===== src/rtl/alu_pkg.sv =====
// Shared ALU op / opcode / funct constants and the issue-queue entry record.
// Latency: none (declarations only).
// Backpressure: none (declarations only).
package alu_pkg;

  localparam int ALU_W = 32;

  localparam logic [2:0] ALU_AND = 3'b000;
  localparam logic [2:0] ALU_OR  = 3'b001;
  localparam logic [2:0] ALU_ADD = 3'b010;
  localparam logic [2:0] ALU_SUB = 3'b110;
  localparam logic [2:0] ALU_SLT = 3'b111;

  localparam logic [5:0] OP_RTYPE = 6'h00;
  localparam logic [5:0] OP_BEQ   = 6'h04;
  localparam logic [5:0] OP_ADDI  = 6'h08;
  localparam logic [5:0] OP_SLTI  = 6'h0A;
  localparam logic [5:0] OP_ANDI  = 6'h0C;
  localparam logic [5:0] OP_ORI   = 6'h0D;
  localparam logic [5:0] OP_LW    = 6'h23;
  localparam logic [5:0] OP_SW    = 6'h2B;

  localparam logic [5:0] FN_ADD = 6'h20;
  localparam logic [5:0] FN_SUB = 6'h22;
  localparam logic [5:0] FN_AND = 6'h24;
  localparam logic [5:0] FN_OR  = 6'h25;
  localparam logic [5:0] FN_SLT = 6'h2A;

  typedef struct packed {
    logic [ALU_W-1:0] a;
    logic [ALU_W-1:0] b;
    logic [2:0]       op;
    logic             illegal;
  } alu_entry_t;

  // Builds a recognised (non-illegal) entry from its operands and op.
  function automatic alu_entry_t legal_entry(input logic [ALU_W-1:0] a,
                                             input logic [ALU_W-1:0] b,
                                             input logic [2:0]       op);
    alu_entry_t e;
    e.a       = a;
    e.b       = b;
    e.op      = op;
    e.illegal = 1'b0;
    return e;
  endfunction

endpackage


===== src/rtl/alu_decode.sv =====
// Combinational decode of opcode/funct/register/immediate fields into an ALU issue entry.
// Latency: 0 cycles (purely combinational).
// Backpressure: none; the caller decides when the entry is captured.
module alu_decode
  import alu_pkg::*;
(
  input  logic [5:0]       opcode,
  input  logic [5:0]       funct,
  input  logic [ALU_W-1:0] rs,
  input  logic [ALU_W-1:0] rt,
  input  logic [15:0]      imm,
  output alu_entry_t       entry
);

  logic [ALU_W-1:0] imm_sext;
  logic [ALU_W-1:0] imm_zext;

  assign imm_sext = {{(ALU_W-16){imm[15]}}, imm};
  assign imm_zext = {{(ALU_W-16){1'b0}}, imm};

  // Map the encoding to operands and op; anything unrecognised becomes a zeroed illegal entry.
  always_comb begin
    entry         = '0;
    entry.illegal = 1'b1;
    case (opcode)
      OP_RTYPE: begin
        case (funct)
          FN_AND:  entry = legal_entry(rs, rt, ALU_AND);
          FN_OR:   entry = legal_entry(rs, rt, ALU_OR);
          FN_ADD:  entry = legal_entry(rs, rt, ALU_ADD);
          FN_SUB:  entry = legal_entry(rs, rt, ALU_SUB);
          FN_SLT:  entry = legal_entry(rs, rt, ALU_SLT);
          default: ;
        endcase
      end
      OP_ADDI: entry = legal_entry(rs, imm_sext, ALU_ADD);
      OP_ANDI: entry = legal_entry(rs, imm_zext, ALU_AND);
      OP_ORI:  entry = legal_entry(rs, imm_zext, ALU_OR);
      OP_SLTI: entry = legal_entry(rs, imm_sext, ALU_SLT);
      OP_LW,
      OP_SW:   entry = legal_entry(rs, imm_sext, ALU_ADD);
      OP_BEQ:  entry = legal_entry(rs, rt, ALU_SUB);
      default: ;
    endcase
  end

endmodule


===== src/rtl/alu_issue.sv =====
// Operand-issue stage: decodes instruction fields into ALU operands/op and queues them for yAlu.
// Latency: 1 cycle from accept to out_valid when empty; 1 entry/cycle sustained.
// Backpressure: in_ready = not full (registered state only); head holds while out_ready is low.
module alu_issue
  import alu_pkg::*;
#(
  parameter int W     = ALU_W,  // must equal ALU_W: entries carry ALU_W-wide operands
  parameter int DEPTH = 2       // power of two, >= 2
) (
  input  logic         clk,
  input  logic         reset,
  input  logic         in_valid,
  output logic         in_ready,
  input  logic [5:0]   in_opcode,
  input  logic [5:0]   in_funct,
  input  logic [W-1:0] in_rs,
  input  logic [W-1:0] in_rt,
  input  logic [15:0]  in_imm,
  output logic         out_valid,
  input  logic         out_ready,
  output logic [W-1:0] out_a,
  output logic [W-1:0] out_b,
  output logic [2:0]   out_op,
  output logic         out_illegal
);

  localparam int AW = $clog2(DEPTH);
  localparam logic [AW:0]   CNT_FULL = (AW+1)'(DEPTH);
  localparam logic [AW:0]   CNT_ONE  = (AW+1)'(1);
  localparam logic [AW-1:0] PTR_ONE  = AW'(1);

  alu_entry_t    dec_entry;
  alu_entry_t    head;
  alu_entry_t    mem [DEPTH];
  logic [AW-1:0] wr_ptr;
  logic [AW-1:0] rd_ptr;
  logic [AW:0]   count;
  logic          push;
  logic          pop;

  alu_decode u_decode (
    .opcode (in_opcode),
    .funct  (in_funct),
    .rs     (in_rs),
    .rt     (in_rt),
    .imm    (in_imm),
    .entry  (dec_entry)
  );

  assign in_ready  = (count < CNT_FULL);
  assign out_valid = (count != '0);
  assign push      = in_valid && in_ready;
  assign pop       = out_valid && out_ready;

  // Head entry, forced to zero when the queue is empty so stale slots never leak out.
  assign head        = out_valid ? mem[rd_ptr] : '0;
  assign out_a       = head.a;
  assign out_b       = head.b;
  assign out_op      = head.op;
  assign out_illegal = head.illegal;

  // Queue storage and pointers; reset wins over any handshake in the same cycle.
  always_ff @(posedge clk) begin
    if (reset) begin
      wr_ptr <= '0;
      rd_ptr <= '0;
      count  <= '0;
      for (int i = 0; i < DEPTH; i++) begin
        mem[i] <= '0;
      end
    end else begin
      if (push) begin
        mem[wr_ptr] <= dec_entry;
        wr_ptr      <= wr_ptr + PTR_ONE;
      end
      if (pop) begin
        rd_ptr <= rd_ptr + PTR_ONE;
      end
      if (push && !pop) begin
        count <= count + CNT_ONE;
      end else if (pop && !push) begin
        count <= count - CNT_ONE;
      end
    end
  end

endmodule


===== config.mk =====
export PLATFORM = asap7
export DESIGN_NAME = alu_issue
export DESIGN_NICKNAME = d
export VERILOG_FILES = /design/src/rtl/alu_pkg.sv /design/src/rtl/alu_decode.sv /design/src/rtl/alu_issue.sv
export SDC_FILE = /design/constraint.sdc
export NUM_CORES = 1
export LEC_CHECK = 0
export ABC_AREA = 0
export BUFFER_PORTS_ARGS = -buffer_cell BUFx2_ASAP7_75t_R
export CAP_MARGIN = 20
export CORE_MARGIN = 3
export CORE_UTILIZATION = 50
export CORNER = BC
export CTS_CLUSTER_DIAMETER = 5
export CTS_CLUSTER_SIZE = 12
export DETAILED_ROUTE_END_ITERATION = 7
export GPL_ROUTABILITY_DRIVEN = 0
export GPL_TIMING_DRIVEN = 0
export PLACE_DENSITY = 0.75
export SYNTH_ARGS = -nofsm -noshare
export SYNTH_HDL_FRONTEND = slang
export SYNTH_SLANG_ARGS = --single-unit

===== constraint.sdc =====
# times in ps, capacitances in fF
create_clock -name clk -period 441 [get_ports clk]
set_input_delay 88.2 -clock clk [delete_from_list [all_inputs] [get_ports clk]]
set_output_delay 88.2 -clock clk [all_outputs]
set_load 2 [all_outputs]

==> impl_metrics.csv, run 1 <==
group,metric,value,unit
cells_and_area,fin_area,117,um2
power,internal_power,0.948,mW
detailed_routing,drt_wl_total,2660,um
detailed_routing,highest_layer,"M5",
clock_network,cts_tree,"built",
synthesis,async_flop_share,0,%
global_routing,first_global_vias,6962,
cells_and_area,regArea,41.1,um2
die,num_rows,50,
placement,placed_cell_area,111,um2
detailed_routing,drtPass1Iterations,4,
clock_network,clk_latency,63,ps
power,p_sw,0.289,mW
synthesis,synth_compound_area_share,32.6,%
placement,port_buffers,162,
power,power,1.24,mW
clock_network,cts_resized,0,
detailed_routing,wirelength_m2,929,um
worst_setup_path,crit_fanout,10,
timing,worstMarginPinSlew,54.2,ps
timing,fin_crit_sh,72.1,%
detailed_routing,ant_nets,0,
cells_and_area,syn_to_final_growth,21.7,%
global_routing,grt_max_degree,17,
die,die_w,19.9,um
synthesis,synthXorXnorAreaFrac,0.167,%
synthesis,yosys-top-cells-count,"DFFHQNx1 (141), INVx1 (137), OA211x2 (103), NAND2x1 (72), BUFx2 (60)",
die,num_io_pins,166,
synthesis,synth-simple-area-share,12.6,%
global_routing,grt.overflow.total,0,
clock_network,clk_pin_slew,12,ps
worst_setup_path,cp-start-kind,"register",
worst_setup_path,required,353,ps
job,cap_violations,0,
synthesis,synth_cell_types,31,
synthesis,synth_area_leaders,"DFFHQNx1 (43%), OA211x2 (12%), AO221x1 (6.7%)",
worst_hold_path,hp-start,"in_rs[30]",
detailed_routing,dr_total_vias,7886,
detailed_routing,drc,0,
worst_hold_path,hold_depth,2,
worst_setup_path,cp.arrival,230,ps
clock_network,post_cts.repair.setup_buffers,0,
timing,setup_tns,0,ps
detailed_routing,routed_via_density,7.58,
synthesis,synth.avg_cell_area,0.129,um2
power,vdd_drop_max,0.00268,V
cells_and_area,finish.utilization,62.8,%
synthesis,yosys_warnings,1,
synthesis,synth_nets,842,
clock_network,htree_levels,4,
die,die_y,19.9,um
clock_network,clockRootBuffer,"BUFx4",
detailed_routing,drt-initial-drc-count,268,
power,power_density,10600,nW/um2
run_status,outcome,"complete, no violations",
timing,clock_skew,5.36,ps
timing,final-max-slew-violation-count,0,
global_routing,grt_first_pass_wirelength,3870,um
worst_setup_path,crit_type,"register to output pin",
clock_network,numCtsBuffers,17,
detailed_routing,wl_m4,362,um
synthesis,synth_comb_area_leader,"compound AO/OA/AOI/OAI gates",
cells_and_area,num_antenna_cells,0,
detailed_routing,route.m3.wl,1140,um
placement,place_hpwl,1990,um
power,swShare,23.4,%
timing,layout_setup_ws,123,ps
synthesis,mappedNetlistArea,96.3,um2
timing,setup_viol,0,
die,start_util,51.6,%
power,pwr-share-clk,46.5,%
placement,dp_slack,168,ps
synthesis,yosys.area.top_type,"DFFHQNx1",
cells_and_area,nFillCells,1030,
synthesis,syn-instance-count,746,
timing,rsz0062_at_grt,"false",
timing,slew_headroom,83.1,%
worst_setup_path,end_kind,"output pin",
timing,min_period,318,ps
cells_and_area,multiInputGateArea,43.7,um2
power,seqPwrFrac,41.2,%
synthesis,synth.most_common_cell,"DFFHQNx1",
worst_setup_path,reg2reg_to,"mem[0][24]",
worst_setup_path,r2r_start,"count[1]",
synthesis,synthFlopType,"DFFHQNx1",
worst_hold_path,hold_class,"input pin to register",
power,combPwrFrac,12.2,%
synthesis,synth_seq_area_share,42.7,%
timing,max_freq,3150,MHz
cells_and_area,drive_above_1_share,42.7,%
worst_setup_path,r2r_cells,7,
clock_network,clk_path_buf_depth,2,
die,core_area,187,um2
synthesis,synthAdderAreaFrac,0,%
die,die_area,395,um2
clock_network,cts_hold_buffers,0,
worst_setup_path,rrSetupSlack,217,ps
synthesis,synth_top_area_share,42.7,%
cells_and_area,nets,1023,
timing,hold_violations,0,
power,power_leakage,78.1,nW
detailed_routing,wl_per_cell,2.56,um
global_routing,grt_util_all_layers,7.89,%
synthesis,ys_seq_elements,141,
worst_hold_path,min_to,"mem[0][66]",
clock_network,cts_sinks,141,
flip-flops by register name (all words and copies together) (netlist names), named ones only:
register	flops
count	2
mem	136
wr_ptr	1
rd_ptr	1
power groups by stage:
| stage | Combinational [mW] | Sequential [mW] | Clock (mW) |
|---|---|---|---|
| after global routing | 0.159 | 0.511 | 0.594 |
| final | 0.151 | 0.510 | 0.576 |
| after CTS | 0.152 | 0.511 | 0.578 |
| after global placement | 0.151 | 0.525 | 0 |
| after detailed placement | 0.151 | 0.525 | 0 |
| after floorplan | 0.102 | 0.525 | 0 |
layer usage:
metal	vias to the layer above	global-route usage, %
M7	-	0
M6	0	0
M5	0	4.29
M4	137	3.99
M3	563	14.0
M2	4166	16.7
M1	3020	-
critical path, cell delays in order (launching register included):
cell and delay [ps]:
DFFHQNx1 41, BUFx3 20, NAND2x1 21, BUFx2 32, OA211x2 32, BUFx2 17
cell usage in the layout, fill, tap and decap left out, drive strengths merged, types with 7 or more instances in the layout:
cell / count
BUF: 259
INV: 142
DFFHQN: 141
OA211: 103
NAND2: 72
AO221: 54
AO21: 45
AO32: 39
AND3: 23
NOR2: 19
AND2: 7
through the flow:
step | instances | hold WS [ps]
finish | 1040 | 37.9
global route | 1040 | 33.7
CTS | 1040 | 37.0
detailed placement | 1008 | 43.4
global placement | 1008 | 43.4
floorplan | 746 | 42.4
logic make-up (layout without fill, tap and decap cells):
family,count (synthesis),after routing
buffers and inverters,207,401
AO/OA/AOI/OAI,262,262
flip-flops,141,141
XOR/XNOR,1,1
AND/OR/NAND/NOR,135,135
cell type report:
cell class | instances | share of cell area (%)
multi-input cells | 398 | 37.3
flip-flops and latches | 141 | 35.1
repair buffers | 162 | 10.1
inverters | 138 | 5.16
clock buffers | 28 | 5.03
plain buffers | 69 | 4.60
well taps | 100 | 2.49
clock inverters | 4 | 0.274
how the worst max path moves through the flow:
| stage | start | endpoint | slack, ps | depth (start not counted) |
|---|---|---|---|---|
| final | count[1] | out_illegal | 123 | 5 |
| after global placement | reset | mem[1][13] | 170 | 7 |
| after CTS | count[1] | out_illegal | 122 | 5 |
| after detailed placement | reset | mem[1][10] | 168 | 7 |
| after global routing | count[1] | out_illegal | 113 | 5 |
| after floorplan | in_opcode[2] | mem[1][37] | 195 | 8 |
No activity file was read; power rests on OpenSTA's default activity.
==> inputs of run 2 (changes only) <==
- PLACE_DENSITY: 0.75 -> 0.78
- clock period: 441 -> 290 ps (I/O delays scaled with it)
==> run 2 against run 1 <==
Compared with the run above: register-to-register slack worse by 150 ps; cell count did not move; global-route usage hardly changed; design area is 0.55% lower; sequential share of layout area up 0.19 points; core utilization shrank 0.34 points; worst hold slack got worse by 29 ps.
==> impl_metrics.csv, run 2 (same netlist as run 1, synthesis figures left out) <==
group,metric,value,unit
worst_hold_path,hp-start,"in_rs[26]",
die,start_util,51.6,%
clock_network,clk_path_buf_depth,2,
global_routing,grt_util_all_layers,7.90,%
worst_setup_path,end_kind,"output pin",
timing,max_freq,3530,MHz
cells_and_area,nets,1023,
placement,port_buffers,162,
clock_network,clk_latency,62,ps
clock_network,htree_levels,4,
timing,final-max-slew-violation-count,0,
die,num_io_pins,166,
clock_network,post_cts.repair.setup_buffers,0,
worst_setup_path,cp.arrival,225,ps
detailed_routing,wl_per_cell,2.58,um
die,die_y,19.9,um
worst_hold_path,hold_class,"input pin to register",
power,power_density,15400,nW/um2
job,cap_violations,0,
clock_network,cts_hold_buffers,0,
detailed_routing,ant_nets,0,
global_routing,grt.overflow.total,0,
die,die_w,19.9,um
die,die_area,395,um2
timing,worstMarginPinSlew,58.8,ps
timing,setup_viol,0,
clock_network,clockRootBuffer,"BUFx4",
global_routing,grt_first_pass_wirelength,3880,um
global_routing,grt_max_degree,17,
placement,dp.cells,1008,
cells_and_area,largestRegisters,"mem (136), count (2)",
global_routing,first_global_vias,7060,
detailed_routing,routed_via_density,7.60,
power,vdd_drop_max,0.00439,V
cells_and_area,syn_to_final_growth,21.1,%
detailed_routing,drt-initial-drc-count,227,
placement,placed_cell_area,111,um2
worst_setup_path,crit_fanout,10,
worst_setup_path,rrSetupSlack,68,ps
worst_setup_path,required,232,ps
die,num_rows,50,
power,power_leakage,77.5,nW
clock_network,cts_resized,0,
worst_setup_path,cp-start-kind,"register",
worst_hold_path,min_to,"mem[0][62]",
detailed_routing,dr_total_vias,7907,
timing,rsz0062_at_grt,"true",
timing,slew_headroom,81.6,%
cells_and_area,num_antenna_cells,0,
clock_network,cts_tree,"built",
worst_setup_path,r2r_start,"count[1]",
cells_and_area,largest-register,"mem",
timing,fin_crit_sh,97.7,%
cells_and_area,fin_area,117,um2
worst_setup_path,crit_type,"register to output pin",
timing,clock_skew,3.73,ps
cells_and_area,final_cell_mix,"BUFx2 (218), DFFHQNx1 (141), INVx1 (137)",
timing,hold_violations,0,
cells_and_area,layout_commonest_cell,"BUFx2",
clock_network,numCtsBuffers,17,
placement,place_hpwl,2020,um
detailed_routing,drtPass1Iterations,4,
detailed_routing,drt_wl_total,2680,um
worst_setup_path,r2r_cells,7,
cells_and_area,finish.utilization,62.5,%
clock_network,clk_pin_slew,12,ps
worst_setup_path,reg2reg_to,"mem[0][27]",
die,core_area,187,um2
worst_hold_path,hold_depth,2,
clock_network,cts_sinks,141,
timing,min_period,283,ps
detailed_routing,drc,0,
cells_and_area,fin_cells,1040,
cells_and_area,drive_above_1_share,42.7,%
run_status,outcome,"complete, no violations",
cells_and_area,largest_register_ffs,136,
run 2: cell types whose count changed in the layout (fill, tap and decap cells not counted), sizes merged:
cell / delta
BUF: -6
INV: +6
run 2: where the power goes:
group | leakage (nW) | internal (mW) | switching [mW] | total [mW]
combinational | 49.2 | 0.107 | 0.124 | 0.231
clock | 5.10 | 0.470 | 0.322 | 0.792
sequential | 23.2 | 0.766 | 0.00953 | 0.776
total | 77.5 | 1.34 | 0.456 | 1.80
run 2: how the worst max path moves through the flow:
stage | slack (ps) | endpoint | start | depth (start not counted)
6_report | 7 | out_b[15] | count[1] | 5
4_1_cts | 0.9 | out_a[30] | register | 5
3_5_place_dp | 47 | mem[1][10] | reset | 7
3_3_place_gp | 49 | mem[1][13] | reset | 7
2_1_floorplan | 74 | mem[1][37] | in_opcode[2] | 8
5_1_grt | -2 | out_b[12] | count[1] | 5
run 2: metrics by stage:
step	hold slack [ps]	power, mW	TNS (ps)	worst slack, ps
global placement	43.1	1.03	0	48.7
CTS	6.44	1.80	0	0.928
floorplan	42.4	0.953	0	73.7
detailed placement	43.4	1.03	0	47.5
finish	8.62	1.80	0	6.66
global route	5.76	1.84	-33.5	-1.73
run 2: layer usage:
layer | up-vias | track usage [%] | wire (um)
M7 | - | 0 | 0
M6 | 0 | 0 | 0
M5 | 4 | 4.66 | 247
M4 | 137 | 3.61 | 332
M3 | 563 | 14.3 | 1160
M2 | 4183 | 16.3 | 936
M1 | 3020 | - | -
run 2: area by class of cell:
type                            instances  area, um2
Inverter                              138       6.05
Multi-Input combinational cell        398       43.7
Timing Repair Buffer                  162       11.8
Sequential cell                       141       41.1
Fill cell                            1036       70.1
Buffer                                 69       5.45
Clock buffer                           22       4.62
Clock inverter                         10      0.889
Tap cell                              100       2.92
run 2: critical path: stages (launching register included):
cell and delay [ps]:
DFFHQNx1 39, BUFx3 20, NAND2x1 23, BUFx2 31
OA211x2 29, BUFx2 17
==> inputs of run 3 (changes only) <==
- BUFFER_PORTS_ARGS: -buffer_cell BUFx2_ASAP7_75t_R -> default
- DONT_BUFFER_PORTS: default -> 1
- GPL_TIMING_DRIVEN: 0 -> 1
- PLACE_DENSITY: 0.78 -> default
- PLACE_DENSITY_LB_ADDON: default -> 0.15
==> run 3 against run 2 <==
Compared with the run above: cell count shrank 11%; register-to-register slack worse by 8 ps; design area fell by 6.6%; critical endpoint is now out_b[27]; critical path type unchanged; setup slack gained 1.3 ps.
==> impl_metrics.csv, run 3 (same netlist as run 1, synthesis figures left out) <==
group,metric,value,unit
run_status,outcome,"complete, no violations",
timing,max_freq,3550,MHz
detailed_routing,drt-initial-drc-count,344,
clock_network,numCtsBuffers,17,
timing,slew_headroom,58.9,%
global_routing,grtUsagem3,14.0,%
worst_setup_path,r2r_cells,6,
detailed_routing,dr_total_vias,7436,
global_routing,grt_first_pass_wirelength,3740,um
worst_hold_path,hold_class,"input pin to register",
worst_hold_path,hp-start,"in_rt[7]",
global_routing,grt_max_degree,67,
timing,worstMarginPinSlew,132,ps
power,vdd_drop_max,0.00673,V
worst_setup_path,cp_slowest_stage_delay,58,ps
cells_and_area,largest-register,"mem",
worst_setup_path,cp_top_family,"flip-flops",
clock_network,cts_tree,"built",
placement,port_buffers,0,
die,die_y,19.9,um
worst_setup_path,critPathLaunch,"count[1]",
detailed_routing,routed_via_density,8.05,
worst_setup_path,crit_chain,"NAND2x2, BUFx6f, OA211x2",
cells_and_area,syn_to_final_growth,13.1,%
job,cap_violations,0,
placement,placed_cell_area,95.3,um2
clock_network,clk_latency,61,ps
die,die_area,395,um2
cells_and_area,drive_above_1_share,35.0,%
detailed_routing,ant_nets,0,
detailed_routing,drt_wl_total,2600,um
placement,dp_slack,52.5,ps
placement,place_hpwl,1710,um
worst_setup_path,rrSetupSlack,59,ps
detailed_routing,drtPass1Iterations,4,
timing,setup_viol,0,
worst_setup_path,crit_type,"register to output pin",
die,start_util,51.6,%
power,power_density,16400,nW/um2
timing,hold_violations,0,
global_routing,m4_usage,4.65,%
timing,layout_setup_ws,7.96,ps
worst_hold_path,min_to,"mem[1][11]",
cells_and_area,num_antenna_cells,0,
die,core_area,187,um2
detailed_routing,drc,0,
worst_setup_path,reg2reg_to,"mem[1][4]",
worst_setup_path,r2r_start,"count[1]",
cells_and_area,largestRegisters,"mem (136), count (2)",
cells_and_area,final_cell_mix,"DFFHQNx1 (139), INVx1 (137), OA211x2 (103)",
timing,min_period,282,ps
worst_setup_path,crit_fanout,36,
timing,setup_tns,0,ps
clock_network,clk_path_buf_depth,2,
clock_network,htree_levels,4,
worst_hold_path,hold_depth,1,
cells_and_area,nFillCells,958,
timing,rsz0062_at_grt,"false",
clock_network,cts_sinks,141,
worst_setup_path,required,232,ps
cells_and_area,nets,908,
worst_setup_path,cp.arrival,224,ps
cells_and_area,layout_commonest_cell,"DFFHQNx1",
global_routing,top_usage_layer,"M2",
global_routing,globalRoutem2Util,15.5,%
timing,fin_crit_sh,97.3,%
global_routing,grt_util_all_layers,7.59,%
detailed_routing,wl_per_cell,2.81,um
cells_and_area,fin_area,109,um2
worst_setup_path,cpMaxStageDelayCell,"DFFHQNx2",
timing,clock_skew,3.14,ps
die,die_w,19.9,um
worst_setup_path,cp-start-kind,"register",
power,power_leakage,71.3,nW
die,num_io_pins,166,
die,num_rows,50,
cells_and_area,largest_register_ffs,136,
worst_setup_path,end_kind,"output pin",
clock_network,clockRootBuffer,"BUFx4",
global_routing,first_global_vias,6595,
worst_setup_path,crit_buf_inv,1,
timing,final-max-slew-violation-count,0,
global_routing,grt.overflow.total,0,
clock_network,clk_pin_slew,11,ps
[run 3: what timing repair did]
item,in CTS,in global routing
hold endpoints to repair,88,22
setup endpoints to repair,50,57
setup buffers,0,5
hold buffers,82,19
resized for setup,1,1
[run 3: layout make-up]
class / instances / area [um2] / share of cell area, %
clock buffer: 25 / 5.13 / 4.72
clock inverter: 6 / 0.496 / 0.455
inverter: 138 / 6.05 / 5.56
multi-input combinational: 398 / 43.8 / 40.2
sequential: 141 / 41.2 / 37.8
tap: 100 / 2.92 / 2.68
timing repair buffer: 116 / 9.32 / 8.56
[run 3: routing by layer]
metal  vias to the layer above  routed length, um
M1                        2789                  -
M2                        3965                859
M3                         566               1170
M4                         116                398
M5                           0                166
M6                           0                  0
M7                           -                  0
[run 3: power by group]
group | leakage [nW] | switching (mW) | internal [mW]
logic | 42.8 | 0.107 | 0.0915
clock network | 5.24 | 0.302 | 0.504
registers | 23.3 | 0.0112 | 0.767
[run 3: per-stage QoR]
stage / hold WS [ps] / utilization, % / power (mW) / instances
4_1_cts: 0.00300 / 57.3 / 1.78 / 900
3_5_place_dp: 44.2 / 51.1 / 0.965 / 787
2_1_floorplan: 42.4 / - / 0.953 / 746
3_3_place_gp: 43.4 / 51.1 / 0.962 / 787
6_report: 3.62 / 58.3 / 1.78 / 924
5_1_grt: 0.00625 / 58.3 / 1.82 / 924
[run 3: worst max path at each step]
stage / end / slack [ps] / cells past startpoint
after floorplan: mem[1][37] / 74 / 8
after CTS: out_illegal / 9 / 3
final: out_b[27] / 8 / 3
after detailed placement: mem[1][40] / 52 / 5
after global routing: out_b[31] / 0.6 / 3
after global placement: mem[1][36] / 54 / 5
[run 3: worst reg2reg max path, stage delays in order, from the launching register on]
cell and delay [ps]:
DFFHQNx2 58, INVx1 14, OR4x1 30, BUFx6f 26, AND2x2 44, AO222x2 39, BUFx2 14
